**src/rtl/vectored_int_ctrl.sv**
```systemverilog
// N-channel vectored priority interrupt controller with edge/level capture, mask and in-service
// tracking. Optional nesting (preemption by higher priority) enabled by defining INT_NESTING_EN.
module vectored_int_ctrl #(
  parameter int unsigned       N_CH       = 8,
  parameter int unsigned       VEC_W      = 8,
  parameter logic [VEC_W-1:0]  VEC_BASE   = VEC_W'(8'hF0),
  parameter int unsigned       VEC_STRIDE = 2
) (
  input  logic             g_clk,
  input  logic             g_clr,
  input  logic [N_CH-1:0]  int_src,
  input  logic [N_CH-1:0]  edge_sel,
  input  logic [N_CH-1:0]  mask_in,
  input  logic             mask_ld,
  input  logic             ien,
  input  logic             int_ack,
  input  logic             eoi,
  output logic             i_pending,
  output logic [VEC_W-1:0] vector_out,
  output logic [N_CH-1:0]  in_service,
  output logic [N_CH-1:0]  irq_lost
);

  localparam int unsigned IdW = (N_CH > 1) ? $clog2(N_CH) : 1;

  typedef enum logic [0:0] {StIdle, StReq} state_e;

  state_e          state_q, state_d;
  logic [IdW-1:0]  id_q, id_d;
  logic [N_CH-1:0] src_q, src_qq;
  logic [N_CH-1:0] pend_q, pend_d;
  logic [N_CH-1:0] mask_q, mask_d;
  logic [N_CH-1:0] isr_q, isr_d;
  logic [N_CH-1:0] lost_q, lost_d;

  logic [N_CH-1:0] edge_det, elig, isr_low, ack_set;
  logic            win_vld, gate_ok;
  logic [IdW-1:0]  win_id;

  assign edge_det = src_q & ~src_qq;
  assign elig     = pend_q & mask_q;
  // Isolates the lowest set bit, i.e. the highest-priority channel in service.
  assign isr_low  = isr_q & (~isr_q + N_CH'(1));

  always_comb begin
    win_vld = 1'b0;
    win_id  = '0;
    for (int i = N_CH - 1; i >= 0; i--) begin
      if (elig[i]) begin
        win_vld = 1'b1;
        win_id  = IdW'(i);
      end
    end
  end

`ifdef INT_NESTING_EN
  logic [IdW-1:0] isr_id;

  always_comb begin
    isr_id = '0;
    for (int i = N_CH - 1; i >= 0; i--) begin
      if (isr_q[i]) isr_id = IdW'(i);
    end
  end

  assign gate_ok = (isr_q == '0) || (win_id < isr_id);
`else
  assign gate_ok = (isr_q == '0);
`endif

  always_comb begin
    state_d = state_q;
    id_d    = id_q;
    ack_set = '0;
    unique case (state_q)
      StIdle: begin
        if (ien && win_vld && gate_ok) begin
          state_d = StReq;
          id_d    = win_id;
        end
      end
      StReq: begin
        // Committed request: only int_ack (or reset) releases it.
        if (int_ack) begin
          state_d      = StIdle;
          ack_set[id_q] = 1'b1;
        end
      end
      default: state_d = StIdle;
    endcase
  end

  always_comb begin
    pend_d = (edge_sel & ((pend_q & ~ack_set) | edge_det)) | (~edge_sel & src_q);
    lost_d = lost_q | (edge_sel & edge_det & pend_q & ~ack_set);
    mask_d = mask_ld ? mask_in : mask_q;
    // EOI retires against the old ISR before the acknowledged channel is added.
    isr_d  = (isr_q & ~(eoi ? isr_low : '0)) | ack_set;
  end

  always_ff @(posedge g_clk or negedge g_clr) begin
    if (!g_clr) begin
      state_q <= StIdle;
      id_q    <= '0;
      src_q   <= '0;
      src_qq  <= '0;
      pend_q  <= '0;
      mask_q  <= '0;
      isr_q   <= '0;
      lost_q  <= '0;
    end else begin
      state_q <= state_d;
      id_q    <= id_d;
      src_q   <= int_src;
      src_qq  <= src_q;
      pend_q  <= pend_d;
      mask_q  <= mask_d;
      isr_q   <= isr_d;
      lost_q  <= lost_d;
    end
  end

  assign i_pending  = (state_q == StReq);
  assign vector_out = VEC_BASE + VEC_W'(32'(id_q) * VEC_STRIDE);
  assign in_service = isr_q;
  assign irq_lost   = lost_q;

endmodule

```
**config.mk**
```make
export PLATFORM = ihp-sg13g2
export DESIGN_NAME = vectored_int_ctrl
export DESIGN_NICKNAME = d
export VERILOG_FILES = /design/src/rtl/vectored_int_ctrl.sv
export SDC_FILE = /design/constraint.sdc
export NUM_CORES = 1
export LEC_CHECK = 0
export BUFFER_PORTS_ARGS = -buffer_cell sg13g2_buf_2
export CORE_ASPECT_RATIO = 1.4
export CORE_MARGIN = 20
export CORE_UTILIZATION = 45
export DETAILED_ROUTE_END_ITERATION = 10
export PLACE_DENSITY = 0.79
export REMOVE_ABC_BUFFERS = 1
export SLEW_MARGIN = 30
export SYNTH_ARGS = -nofsm -noshare
export SYNTH_HDL_FRONTEND = slang
export SYNTH_SLANG_ARGS = --single-unit
```
**constraint.sdc**
```tcl
create_clock -name g_clk -period 1.74 [get_ports g_clk]
set_input_delay 0.174 -clock g_clk [delete_from_list [all_inputs] [get_ports g_clk]]
set_output_delay 0.174 -clock g_clk [all_outputs]
set_load 0.01 [all_outputs]
```
==> summary.md, run 1 <==
| Metric | Value |
|---|---|
| Number of max-fanout violations in the final report | `0` |
| Global-route wire length before repair | `just over 10,000 um` |
| Maximum number of pins on one net before global-route repair | `9` |
| XOR/XNOR Fraction of Synth Area | `0%` |
| Hold path start | `int_ack` |
| Number of H-tree levels | `3` |
| Multiplexer share of the synthesized area | `~3.8%` |
| Syn Inst Count | `180` |
| Share of layout cells above drive strength 1 | `23.3%` |
| Count of final hold-check violations | `0` |
| Most frequent cell after synthesis | `dfrbpq_1` |
| Post-synthesis sequential area ratio | `between 60% and 70%` |
| Share of the synthesized area in the top cell type | `66.5%` |
| Port-buffer cells | `49` |
| Utilization of the core after routing | `approximately 56%` |
| Global-route usage over all layers | `under 10%` |
| Synth Cell Area | `between 3000 and 4000 um2` |
| Total clock buffers created by CTS | `9` |
| Library cell contributing the largest single delay on the critical path | `and4_1` |
| Vert. Die Dim | `around 150 um` |
| Final antenna-violating net count | `0` |
| Startpoint Class | `flip-flop` |
| Fin crit period | `around 1 ns` |
| Vias in the first global route | `1,567` |
| Post-Place Worst Slack | `0.777 ns` |
| Synthesized-area fraction occupied by and/or/nand/nor cells | `about 15%` |
| Post-route clock period utilization | `56.3%` |
| Hold crit path type | `in -> reg` |
| Number of buffers inserted by post-CTS setup repair | `0` |
| Clock sink total | `52` |
| R2R cell count | `4` |
| Clock tree from TritonCTS | `built` |
| Maximum buffer depth of the clock tree | `2` |
| Data required, critical path | `~1.9 ns` |
| Top cell type by total area after synthesis | `dfrbpq_1` |
| Initial Util | `between 40 and 50%` |
| WHS Path Cells | `2` |
| Maximum clock rate | `approximately 1000 MHz` |
| Count of different cell masters after synthesis | `26` |
| I/O pin total | `55` |
| Remaining max-slew budget at the tightest pin | `between 90% and 100%` |
| Register share of total power | `between 60% and 70%` |
| Area Overhead vs Synth | `20.1%` |
| Leak Pwr | `~260 nW` |
| Data arrival at the endpoint of the critical path | `about 1.1 ns` |
| Critical Path Most Common Cell | `a21oi_1` |
| Fraction of power spent switching nets | `about a fifth` |
| Compound-cell area share of the yosys netlist | `roughly an eighth` |
| Worst clock skew on the final layout | `0.00645 ns` |
| Endpoint of the worst hold path | `i_pending` |
| Number of slew-limit violations in the final report | `0` |
| 1st-iter DRT viols | `52` |
| Total number of vias | `roughly 1.5k` |
| Worst flop-to-flop path endpoint | `id_q[2]` |
| Clock transition at path regs | `~0.050 ns` |
| DRC viols | `0` |
| Worst setup slack after layout | `0.760 ns` |
| Part of the power in the clock network | `around 16%` |
| Mean post-synth cell area | `21.3 um2` |
| Wire length on Metal4 | `around 38 um` |
| Logic pwr share | `between 10% and 20%` |
| Final setup violating endpoints | `0` |
| Register bit count reported by yosys | `between 50 and 60` |
| Total of max-cap violations | `0` |
| Chain of cells forming the critical path | `nor4_2 -> and4_1 -> a21oi_1 -> a21oi_1` |
| Drt total wl | `6910 um` |
| Placeable core area | `8230 um2` |
| Total half-perimeter wirelength after legalization and detailed placement | `5530 um` |
| Setup slack of the most critical reg-to-reg path | `0.76 ns` |
| Max rail drop VDD | `2.98 mV` |
| Combinational family with the most area after synthesis | `simple AND/OR/NAND/NOR gates` |
| Number of tap cells added at floorplan | `0` |
| Total power consumption of the routed design | `2.75 mW` |
| RD Place Congestion | `between 0.5 and 0.6` |
| Outcome | `finished clean` |
| Die outline width | `~120 um` |
| Fill cell instance count of the final layout | `437` |
| Clock latency reported for the late side of the worst-skew pair | `between 0.2 and 0.25 ns` |
| Routed Metal3 length | `2820 um` |
| Number of placement rows | `28` |
| Worst Setup Path Type | `reg -> reg` |
| Via count normalized by instance count | `approximately 5.6` |
| Total Negative Setup Slacks | `0 ns` |
| Power density cells | `between 500 and 600 nW/um2` |
| Synth Warn # | `1` |
| Most used standard cells in the synthesized netlist | `dfrbpq_1, nand2_1, a21o_1` |
| WL/cell | `about 27 um` |
| Slowest cell delay on critical path | `0.27 ns` |
| DR pass1 iterations | `4` |
| Routed Metal2 length | `4050 um` |
| CP Capture Type | `flip-flop` |
| Number of antenna violations at the first check in global routing | `0` |
| Antenna cell count | `0` |
| Worst Tran Pin Value | `about 0.23 ns` |
| Internal power component | `roughly 2.2 mW` |
| Cell types with the largest area share after synthesis | `dfrbpq_1, a21o_1, nand2_1` |
| Primary FF master, synth | `dfrbpq_1` |
| R2r startpoint | `in_service[3]` |
| Largest fanout on the critical path | `6` |
| Total overflow reported by the global router | `0` |
| Die area | `between 15,000 and 20,000 um2` |
| Net count reported at finish | `around 290` |
| Clock root buffer master | `buf_4` |
| RSZ-0062 raised after global routing | `false` |
| Net Switching | `between 0.5 and 0.6 mW` |
final cells by class:
| class | instances | area [um2] | share of cell area (%) |
|---|---|---|---|
| clock inverter | 4 | 21.8 | 0.473 |
| clock buffer | 9 | 131 | 2.84 |
| tie | 5 | 36.3 | 0.789 |
| sequential | 52 | 2550 | 55.4 |
| timing repair buffer | 70 | 670 | 14.6 |
| multi-input combinational | 111 | 1160 | 25.2 |
| inverter | 7 | 38.1 | 0.828 |
critical path: cells and delay by family, from the launching register on:
kind	cells	cell delay, ns
AND/OR/NAND/NOR	2	0.45
AO/OA/AOI/OAI	2	0.17
flip-flops	1	0.22
stage by stage:
stage,area (um2),hold slack [ns],std cells
2_1_floorplan,3780,0.200,175
3_3_place_gp,4320,0.205,237
3_5_place_dp,4320,0.209,237
4_1_cts,4470,0.00891,250
5_1_grt,4600,0.0637,258
6_report,4600,0.0903,258
cells in the final DEF (no fill, tap or decap):
cell type	count
nor2_1	3
a221oi_1	1
buf_1	13
tiehi	4
nor3_1	1
dfrbpq_1	52
a21oi_1	6
buf_4	9
nand3_1	2
or2_1	1
inv_1	11
mux2_1	8
nor2b_1	11
nand2b_1	4
tielo	1
a22oi_1	7
buf_2	49
and3_1	7
nand2_2	1
nand2_1	26
dlygate4sd3_1	8
a21o_1	17
nand3b_1	1
o21ai_1	10
nand4_1	1
nor4_2	1
and2_1	2
and4_1	1
registers in the layout, summed over array words and instances, names as in the netlist:
signal	flops
in_service	8
mask_q	8
i_pending	1
src_q	8
id_q	3
irq_lost	8
src_qq	8
pend_q	8
power groups by stage:
stage / clock (mW) / sequential, mW / combinational, mW
finish: 0.450 / 1.87 / 0.434
global route: 0.503 / 1.88 / 0.481
CTS: 0.460 / 1.87 / 0.427
detailed placement: 0 / 1.89 / 0.424
global placement: 0 / 1.88 / 0.416
floorplan: 0 / 1.89 / 0.220
per-layer routing:
metal / global-route usage [%] / part of all wire [%] / vias to the layer above
Metal1: - / - / 805
Metal2: 15.6 / 59 / 643
Metal5: 0 / 0 / -
Metal3: 8.11 / 41 / 8
Metal4: 0 / 0.55 / 0
worst max path at each step:
stage	start	end	cells after the start
finish	in_service[3]	id_q[2]	4
detailed placement	in_service[3]	id_q[0]	4
CTS	in_service[3]	id_q[2]	4
floorplan	in_service[3]	id_q[0]	4
global placement	in_service[3]	id_q[0]	4
global route	in_service[3]	id_q[2]	4
timing repair:
action / CTS / global route
hold endpoints to repair: 0 / 8
gates resized for setup: 0 / 0
hold buffers: 0 / 8
logic make-up (layout without fill, tap and decap cells):
group                  count (synthesis)  count (layout)
muxes                                  8               8
and+or+nand+nor                       62              62
DFF                                   52              52
AOI/OAI and AO/OA                     41              41
other                                  2               5
buffers and inverters                 15              90
Note: power is estimated with default switching activity, not from simulation.
==> run 2: changes to the inputs <==
--- a/config.mk
+++ b/config.mk
@@ -5,12 +5,13 @@
 export SDC_FILE = /design/constraint.sdc
 export NUM_CORES = 1
 export LEC_CHECK = 0
+export ABC_AREA = 1
 export BUFFER_PORTS_ARGS = -buffer_cell sg13g2_buf_2
 export CORE_ASPECT_RATIO = 1.4
 export CORE_MARGIN = 20
 export CORE_UTILIZATION = 45
 export DETAILED_ROUTE_END_ITERATION = 10
-export PLACE_DENSITY = 0.79
+export PLACE_DENSITY = 0.81
 export REMOVE_ABC_BUFFERS = 1
 export SLEW_MARGIN = 30
 export SYNTH_ARGS = -nofsm -noshare
==> constraint.sdc (replaced) <==
create_clock -name g_clk -period 0.9 [get_ports g_clk]
set_input_delay 0.09 -clock g_clk [delete_from_list [all_inputs] [get_ports g_clk]]
set_output_delay 0.09 -clock g_clk [all_outputs]
set_load 0.01 [all_outputs]
==> summary.md, run 2 <==
| Metric | Value |
|---|---|
| Outcome | `finished, violations left` |
| Violations in the final reports | `setup timing` |
| Startpoint Class | `flip-flop` |
| Mean post-synth cell area | `roughly 19 um2` |
| Share of the synthesized area in the top cell type | `around two thirds` |
| Area Overhead vs Synth | `31.4%` |
| Clock sink total | `between 50 and 60` |
| Commonest non-fill, non-tap cell in the layout | `buf_2` |
| Number of max-fanout violations in the final report | `0` |
| Power density cells | `1090 nW/um2` |
| Total of max-cap violations | `0` |
| Share of layout cells above drive strength 1 | `between 30 and 40%` |
| Total area of sequential cells | `between 2000 and 3000 um2` |
| Total number of vias | `between 1.5k and 2k` |
| 1st-iter DRT viols | `72` |
| Total clock buffers created by CTS | `9` |
| Final setup violating endpoints | `9` |
| Top cell type by total area after synthesis | `dfrbpq_1` |
| Most used standard cells in the synthesized netlist | `dfrbpq_1, inv_1, nand2_1` |
| Synth Cell Area | `between 3000 and 4000 um2` |
| Net count reported at finish | `between 300 and 400` |
| Cell area after layout | `5110 um2` |
| Net Switching | `1.22 mW` |
| Maximum number of pins on one net before global-route repair | `9` |
| DRC viols | `0` |
| Slowest cell delay on critical path | `0.22 ns` |
| Maximum clock rate | `approximately 1000 MHz` |
| Primary FF master, synth | `dfrbpq_1` |
| Register bit count reported by yosys | `52` |
| Clock tree from TritonCTS | `built` |
| Number of buffers and inverters on the critical path | `2` |
| Clock transition at path regs | `about 0.050 ns` |
| Multi-input combinational cell area | `1240 um2` |
| Number of slew-limit violations in the final report | `0` |
| DR pass1 iterations | `4` |
| Antenna cell count | `0` |
| Leak Pwr | `between 200 and 250 nW` |
| Worst Tran Pin Value | `between 0.2 and 0.25 ns` |
| Library cell contributing the largest single delay on the critical path | `dfrbpq_2` |
| Fill cell instance count of the final layout | `~420` |
| Number of H-tree levels | `3` |
| Wire length on Metal4 | `219 um` |
| Largest fanout on the critical path | `4` |
| Placeable core area | `8280 um2` |
| Maximum buffer depth of the clock tree | `2` |
| Fraction of power spent switching nets | `between 20% and 30%` |
| Internal power component | `4.33 mW` |
| Critical Path Most Common Cell | `buf_1` |
| Worst clock skew on the final layout | `approximately 0.0043 ns` |
| Final antenna-violating net count | `0` |
| Total power consumption of the routed design | `5.55 mW` |
| Most frequent cell after synthesis | `dfrbpq_1` |
| Initial Util | `a little under half` |
| Count of final hold-check violations | `0` |
| RSZ-0062 raised after global routing | `true` |
| Worst setup slack after layout | `-0.104 ns` |
| Count of different cell masters after synthesis | `20` |
| Chain of cells forming the critical path | `nand3b_1 -> buf_1 -> nor3_2 -> buf_1 -> a21o_1` |
| Hold crit path type | `in -> reg` |
| Routed Metal3 length | `roughly 3000 um` |
| Port-buffer cells | `between 40 and 50` |
| Syn Inst Count | `between 200 and 250` |
| Global-route wire length before repair | `10,800 um` |
| Logic pwr share | `20.4%` |
| Post-synthesis sequential area ratio | `around 65%` |
| Worst Setup Path Type | `reg -> reg` |
| CP Capture Type | `flip-flop` |
| Cell type group with the largest total delay on the critical path | `simple AND/OR/NAND/NOR gates` |
| Total overflow reported by the global router | `0` |
| Drt total wl | `between 7000 and 8000 um` |
| WL/cell | `between 20 and 25 um` |
| Number of tap cells added at floorplan | `0` |
| Cell types with the largest area share after synthesis | `dfrbpq_1, nand2b_1, inv_1` |
| Clock root buffer master | `buf_4` |
| Clock latency reported for the late side of the worst-skew pair | `about 0.23 ns` |
| Post-place instance area | `around 4500 um2` |
| Number of antenna violations at the first check in global routing | `0` |
| Fin crit period | `~1.0 ns` |
| Number of placement rows | `28` |
| Routed Metal2 length | `4240 um` |
| Data arrival at the endpoint of the critical path | `1.12 ns` |
| I/O pin total | `between 50 and 60` |
| Post-Place Worst Slack | `-0.0685 ns` |
| Top library cells by usage in the layout, fill and taps aside | `buf_2, dfrbpq_1, inv_1` |
| Vert. Die Dim | `between 150 and 200 um` |
| RD Place Congestion | `between 0.5 and 0.6` |
| Post-route clock period utilization | `112%` |
| Synth Warn # | `1` |
| Die area | `roughly 18,000 um2` |
| Register share of total power | `between 60% and 70%` |
| Via count normalized by instance count | `about 5.4` |
| Max rail drop VDD | `between 10 and 15 mV` |
| Remaining max-slew budget at the tightest pin | `91.1%` |
| Part of the power in the clock network | `between 15 and 20%` |
| Data required, critical path | `around 1 ns` |
| Vias in the first global route | `between 1.5k and 2k` |
| Die outline width | `119 um` |
| Total half-perimeter wirelength after legalization and detailed placement | `between 5000 and 6000 um` |
| Global-route usage over all layers | `5.70%` |
| Utilization of the core after routing | `a little over 60%` |
run 2: changes by cell type after synthesis, sizes merged, moves of 6 or more:
| cell | change |
|---|---|
| nor3 | +15 |
| a22oi | -6 |
| inv | +27 |
| a21o | -12 |
| nor2b | -9 |
| nand2b | +17 |
| nand3 | +9 |
| a21oi | -6 |
| and3 | -7 |
run 2: layout make-up:
type,count,area share [%]
timing repair buffer,94,17.6
tie,5,0.710
sequential,52,50.5
inverter,34,3.94
clock inverter,4,0.426
multi-input combinational,113,24.2
clock buffer,9,2.56
run 2: final timing paths:
kind | start | endpoint | slack [ns] | cells past startpoint
worst min register to register | src_q[5] | src_qq[5] | 0.23 | 0
worst min-delay path | mask_in[4] | mask_q[4] | 0.05 | 2
worst max-delay path | i_pending | in_service[2] | -0.10 | 5
worst max register to register | i_pending | in_service[2] | -0.10 | 5
min in group asynchronous | g_clr | mask_q[2] | 0.11 | 1
max in group asynchronous | g_clr | irq_lost[0] | 0.49 | 2
run 2: metrics by stage:
| step | cells | hold slack (ns) | setup TNS (ns) |
|---|---|---|---|
| 4_1_cts | 293 | 0.00594 | -0.00444 |
| 3_5_place_dp | 267 | 0.181 | -0.0925 |
| 5_1_grt | 311 | 0.0329 | -1.04 |
| 2_1_floorplan | 204 | 0.122 | 0 |
| 6_report | 311 | 0.0512 | -0.382 |
| 3_3_place_gp | 267 | 0.181 | -0.00274 |
run 2: timing repair:
action | CTS | global route
pin swaps | 4 | 13
gates resized for setup | 11 | 36
endpoints found under the setup margin | 5 | 21
setup buffers | 5 | 18
hold endpoints to repair | 8 | 1
hold buffers | 8 | 1
run 2: power groups by stage:
stage	combinational, mW	sequential (mW)	clock, mW
2_1_floorplan	0.415	3.60	0
5_1_grt	1.23	3.59	0.948
3_3_place_gp	0.842	3.55	0
4_1_cts	0.954	3.53	0.874
3_5_place_dp	0.868	3.56	0
6_report	1.13	3.57	0.851
run 2: layer usage:
metal / vias up / GRT usage [%] / part of all wire (%)
Metal1: 896 / - / -
Metal2: 745 / 15.1 / 57
Metal3: 29 / 8.44 / 40
Metal4: 0 / 0.220 / 2.9
Metal5: - / 0 / 0
run 2: logic make-up (layout without fill, tap and decap cells):
kind of cell    after synthesis  in the layout  share of synthesized area [%]
mux                           8              8                           3.73
buf+inv                      40            141                           6.02
compound gates               21             21                           5.41
other cells                   2              5                          0.373
simple gates                 84             84                           19.0
flops                        52             52                           65.5
==> run 3: changes to the inputs <==
--- a/config.mk
+++ b/config.mk
@@ -7,11 +7,14 @@
 export LEC_CHECK = 0
 export ABC_AREA = 1
 export BUFFER_PORTS_ARGS = -buffer_cell sg13g2_buf_2
+export CELL_PAD_IN_SITES_DETAIL_PLACEMENT = 2
+export CELL_PAD_IN_SITES_GLOBAL_PLACEMENT = 2
 export CORE_ASPECT_RATIO = 1.4
 export CORE_MARGIN = 20
-export CORE_UTILIZATION = 45
+export CORE_UTILIZATION = 32
+export CTS_CLUSTER_DIAMETER = 120
 export DETAILED_ROUTE_END_ITERATION = 10
-export PLACE_DENSITY = 0.81
+export PLACE_DENSITY = 0.85
 export REMOVE_ABC_BUFFERS = 1
 export SLEW_MARGIN = 30
 export SYNTH_ARGS = -nofsm -noshare
==> summary.md, run 3 (synthesis gave the netlist of run 2 again) <==
| Metric | Value |
|---|---|
| Outcome | `finished, violations left` |
| Violations in the final reports | `setup timing` |
| I/O pin total | `55` |
| Total number of vias | `between 1.5k and 2k` |
| Max rail drop VDD | `7.26 mV` |
| Total overflow reported by the global router | `0` |
| Global-route usage over all layers | `between 5 and 6%` |
| Initial Util | `about a third` |
| Number of antenna violations at the first check in global routing | `0` |
| Total half-perimeter wirelength after legalization and detailed placement | `around 6400 um` |
| Setup slack of the most critical reg-to-reg path | `-0.04 ns` |
| Via count normalized by instance count | `roughly 5.2` |
| Hold path start | `mask_in[7]` |
| Number of slew-limit violations in the final report | `0` |
| WL/cell | `between 20 and 30 um` |
| Commonest non-fill, non-tap cell in the layout | `buf_2` |
| Drt total wl | `between 8000 and 9000 um` |
| Number of tap cells added at floorplan | `0` |
| Port-buffer cells | `49` |
| Worst clock skew on the final layout | `between 0.003 and 0.004 ns` |
| Number of placement rows | `33` |
| Clock latency reported for the late side of the worst-skew pair | `between 0.2 and 0.25 ns` |
| Post-Place Worst Slack | `-0.0515 ns` |
| Vias in the first global route | `approximately 1.9k` |
| Maximum buffer depth of the clock tree | `2` |
| Number of max-fanout violations in the final report | `0` |
| Hold crit path type | `in -> reg` |
| Die area | `approximately 23,000 um2` |
| Total Negative Setup Slacks | `-0.0959 ns` |
| Area Overhead vs Synth | `32.1%` |
| Total power consumption of the routed design | `about 5.6 mW` |
| Worst Tran Pin Value | `around 0.17 ns` |
| Final antenna-violating net count | `0` |
| DR pass1 iterations | `3` |
| Worst Setup Path Type | `reg -> reg` |
| Vert. Die Dim | `approximately 170 um` |
| Net count reported at finish | `349` |
| Data required, critical path | `around 1.0 ns` |
| RSZ-0062 raised after global routing | `true` |
| Worst setup slack after layout | `-0.0399 ns` |
| Data arrival at the endpoint of the critical path | `roughly 1.1 ns` |
| Maximum clock rate | `around 1100 MHz` |
| 1st-iter DRT viols | `65` |
| Fill cell instance count of the final layout | `~760` |
| Placeable core area | `about 12,000 um2` |
| Clock tree from TritonCTS | `built` |
| Utilization of the core after routing | `between 40% and 50%` |
| Total of max-cap violations | `0` |
| Antenna cell count | `0` |
| RD Place Congestion | `0.500` |
| Remaining max-slew budget at the tightest pin | `between 90% and 100%` |
| Count of final hold-check violations | `0` |
| Clock root buffer master | `buf_4` |
| Post-route clock period utilization | `104%` |
| DRC viols | `0` |
| Die outline width | `between 100 and 150 um` |
| Worst setup path startpoint | `pend_q[0]` |
| Leak Pwr | `around 420 nW` |
| Power density cells | `1090 nW/um2` |
| Maximum number of pins on one net before global-route repair | `9` |
| CP Capture Type | `flip-flop` |
| Share of layout cells above drive strength 1 | `a little over a third` |
| Largest fanout on the critical path | `5` |
| Top library cells by usage in the layout, fill and taps aside | `buf_2, dfrbpq_1, buf_1` |
| R2r startpoint | `pend_q[0]` |
| Fin crit period | `0.940 ns` |
| Clock transition at path regs | `0.05 ns` |
| Startpoint Class | `flip-flop` |
| Global-route wire length before repair | `between 10,000 and 15,000 um` |
| Final setup violating endpoints | `3` |
| Final hold slack | `between 0.03 and 0.04 ns` |
| Number of H-tree levels | `3` |
| Clock sink total | `52` |
| Total clock buffers created by CTS | `9` |
## run 3: cell count changes in the layout (fill, tap and decap cells not counted), moves of 4 or more
cell      delta
nand2_1      +5
buf_1        +4
nand2_2      -5
buf_2        +8
dfrbpq_1     +8
dfrbpq_2     -8
## run 3: per-layer routing
layer	global-route usage, %	wire length [um]	up-vias	part of all wire, %
Metal1	-	-	921	-
Metal2	13.8	5030	749	60
Metal3	7.31	3340	6	40
Metal4	0.377	62	0	0.73
Metal5	0	0	-	0
## run 3: cell type report
cell class                      instances  area (um2)  area share, %
Inverter                               34         198           3.85
Timing Repair Buffer                  104         963           18.7
Tie cell                                5        36.3          0.706
Multi-Input combinational cell        113        1220           23.8
Clock buffer                            9         131           2.54
Sequential cell                        52        2570           49.9
Clock inverter                          4        21.8          0.424
## run 3: power by group
part	switching, mW	internal [mW]
registers	0.132	3.42
clock network	0.499	0.382
logic	0.639	0.550
## run 3: timing repair
action,in CTS,in global routing
setup buffers,7,8
pin swaps,6,10
resized for setup,8,29
hold buffers,8,0
setup endpoints to repair,9,23
hold endpoints to repair,8,0
## run 3: worst max-delay path, cell delays in order, from the launching register on
cell,delay (ns)
dfrbpq_1,0.20
nand2_2,0.04
nand2_1,0.07
nand2b_1,0.12
o21ai_1,0.10
buf_2,0.13
buf_1,0.09
o21ai_1,0.06
## run 3: final timing paths
kind,endpoint,depth (start not counted)
min in group asynchronous,irq_lost[3],1
hold reg to reg,src_qq[4],0
setup reg to reg,i_pending,7
setup / recovery,i_pending,7
hold / removal,mask_q[7],2
max in group asynchronous,in_service[7],3
## run 3: metrics by stage
step                instance area (um2)  cells
detailed placement                 4580    286
global route                       5140    321
floorplan                          3870    204
finish                             5140    321
global placement                   4580    286
CTS                                4950    314
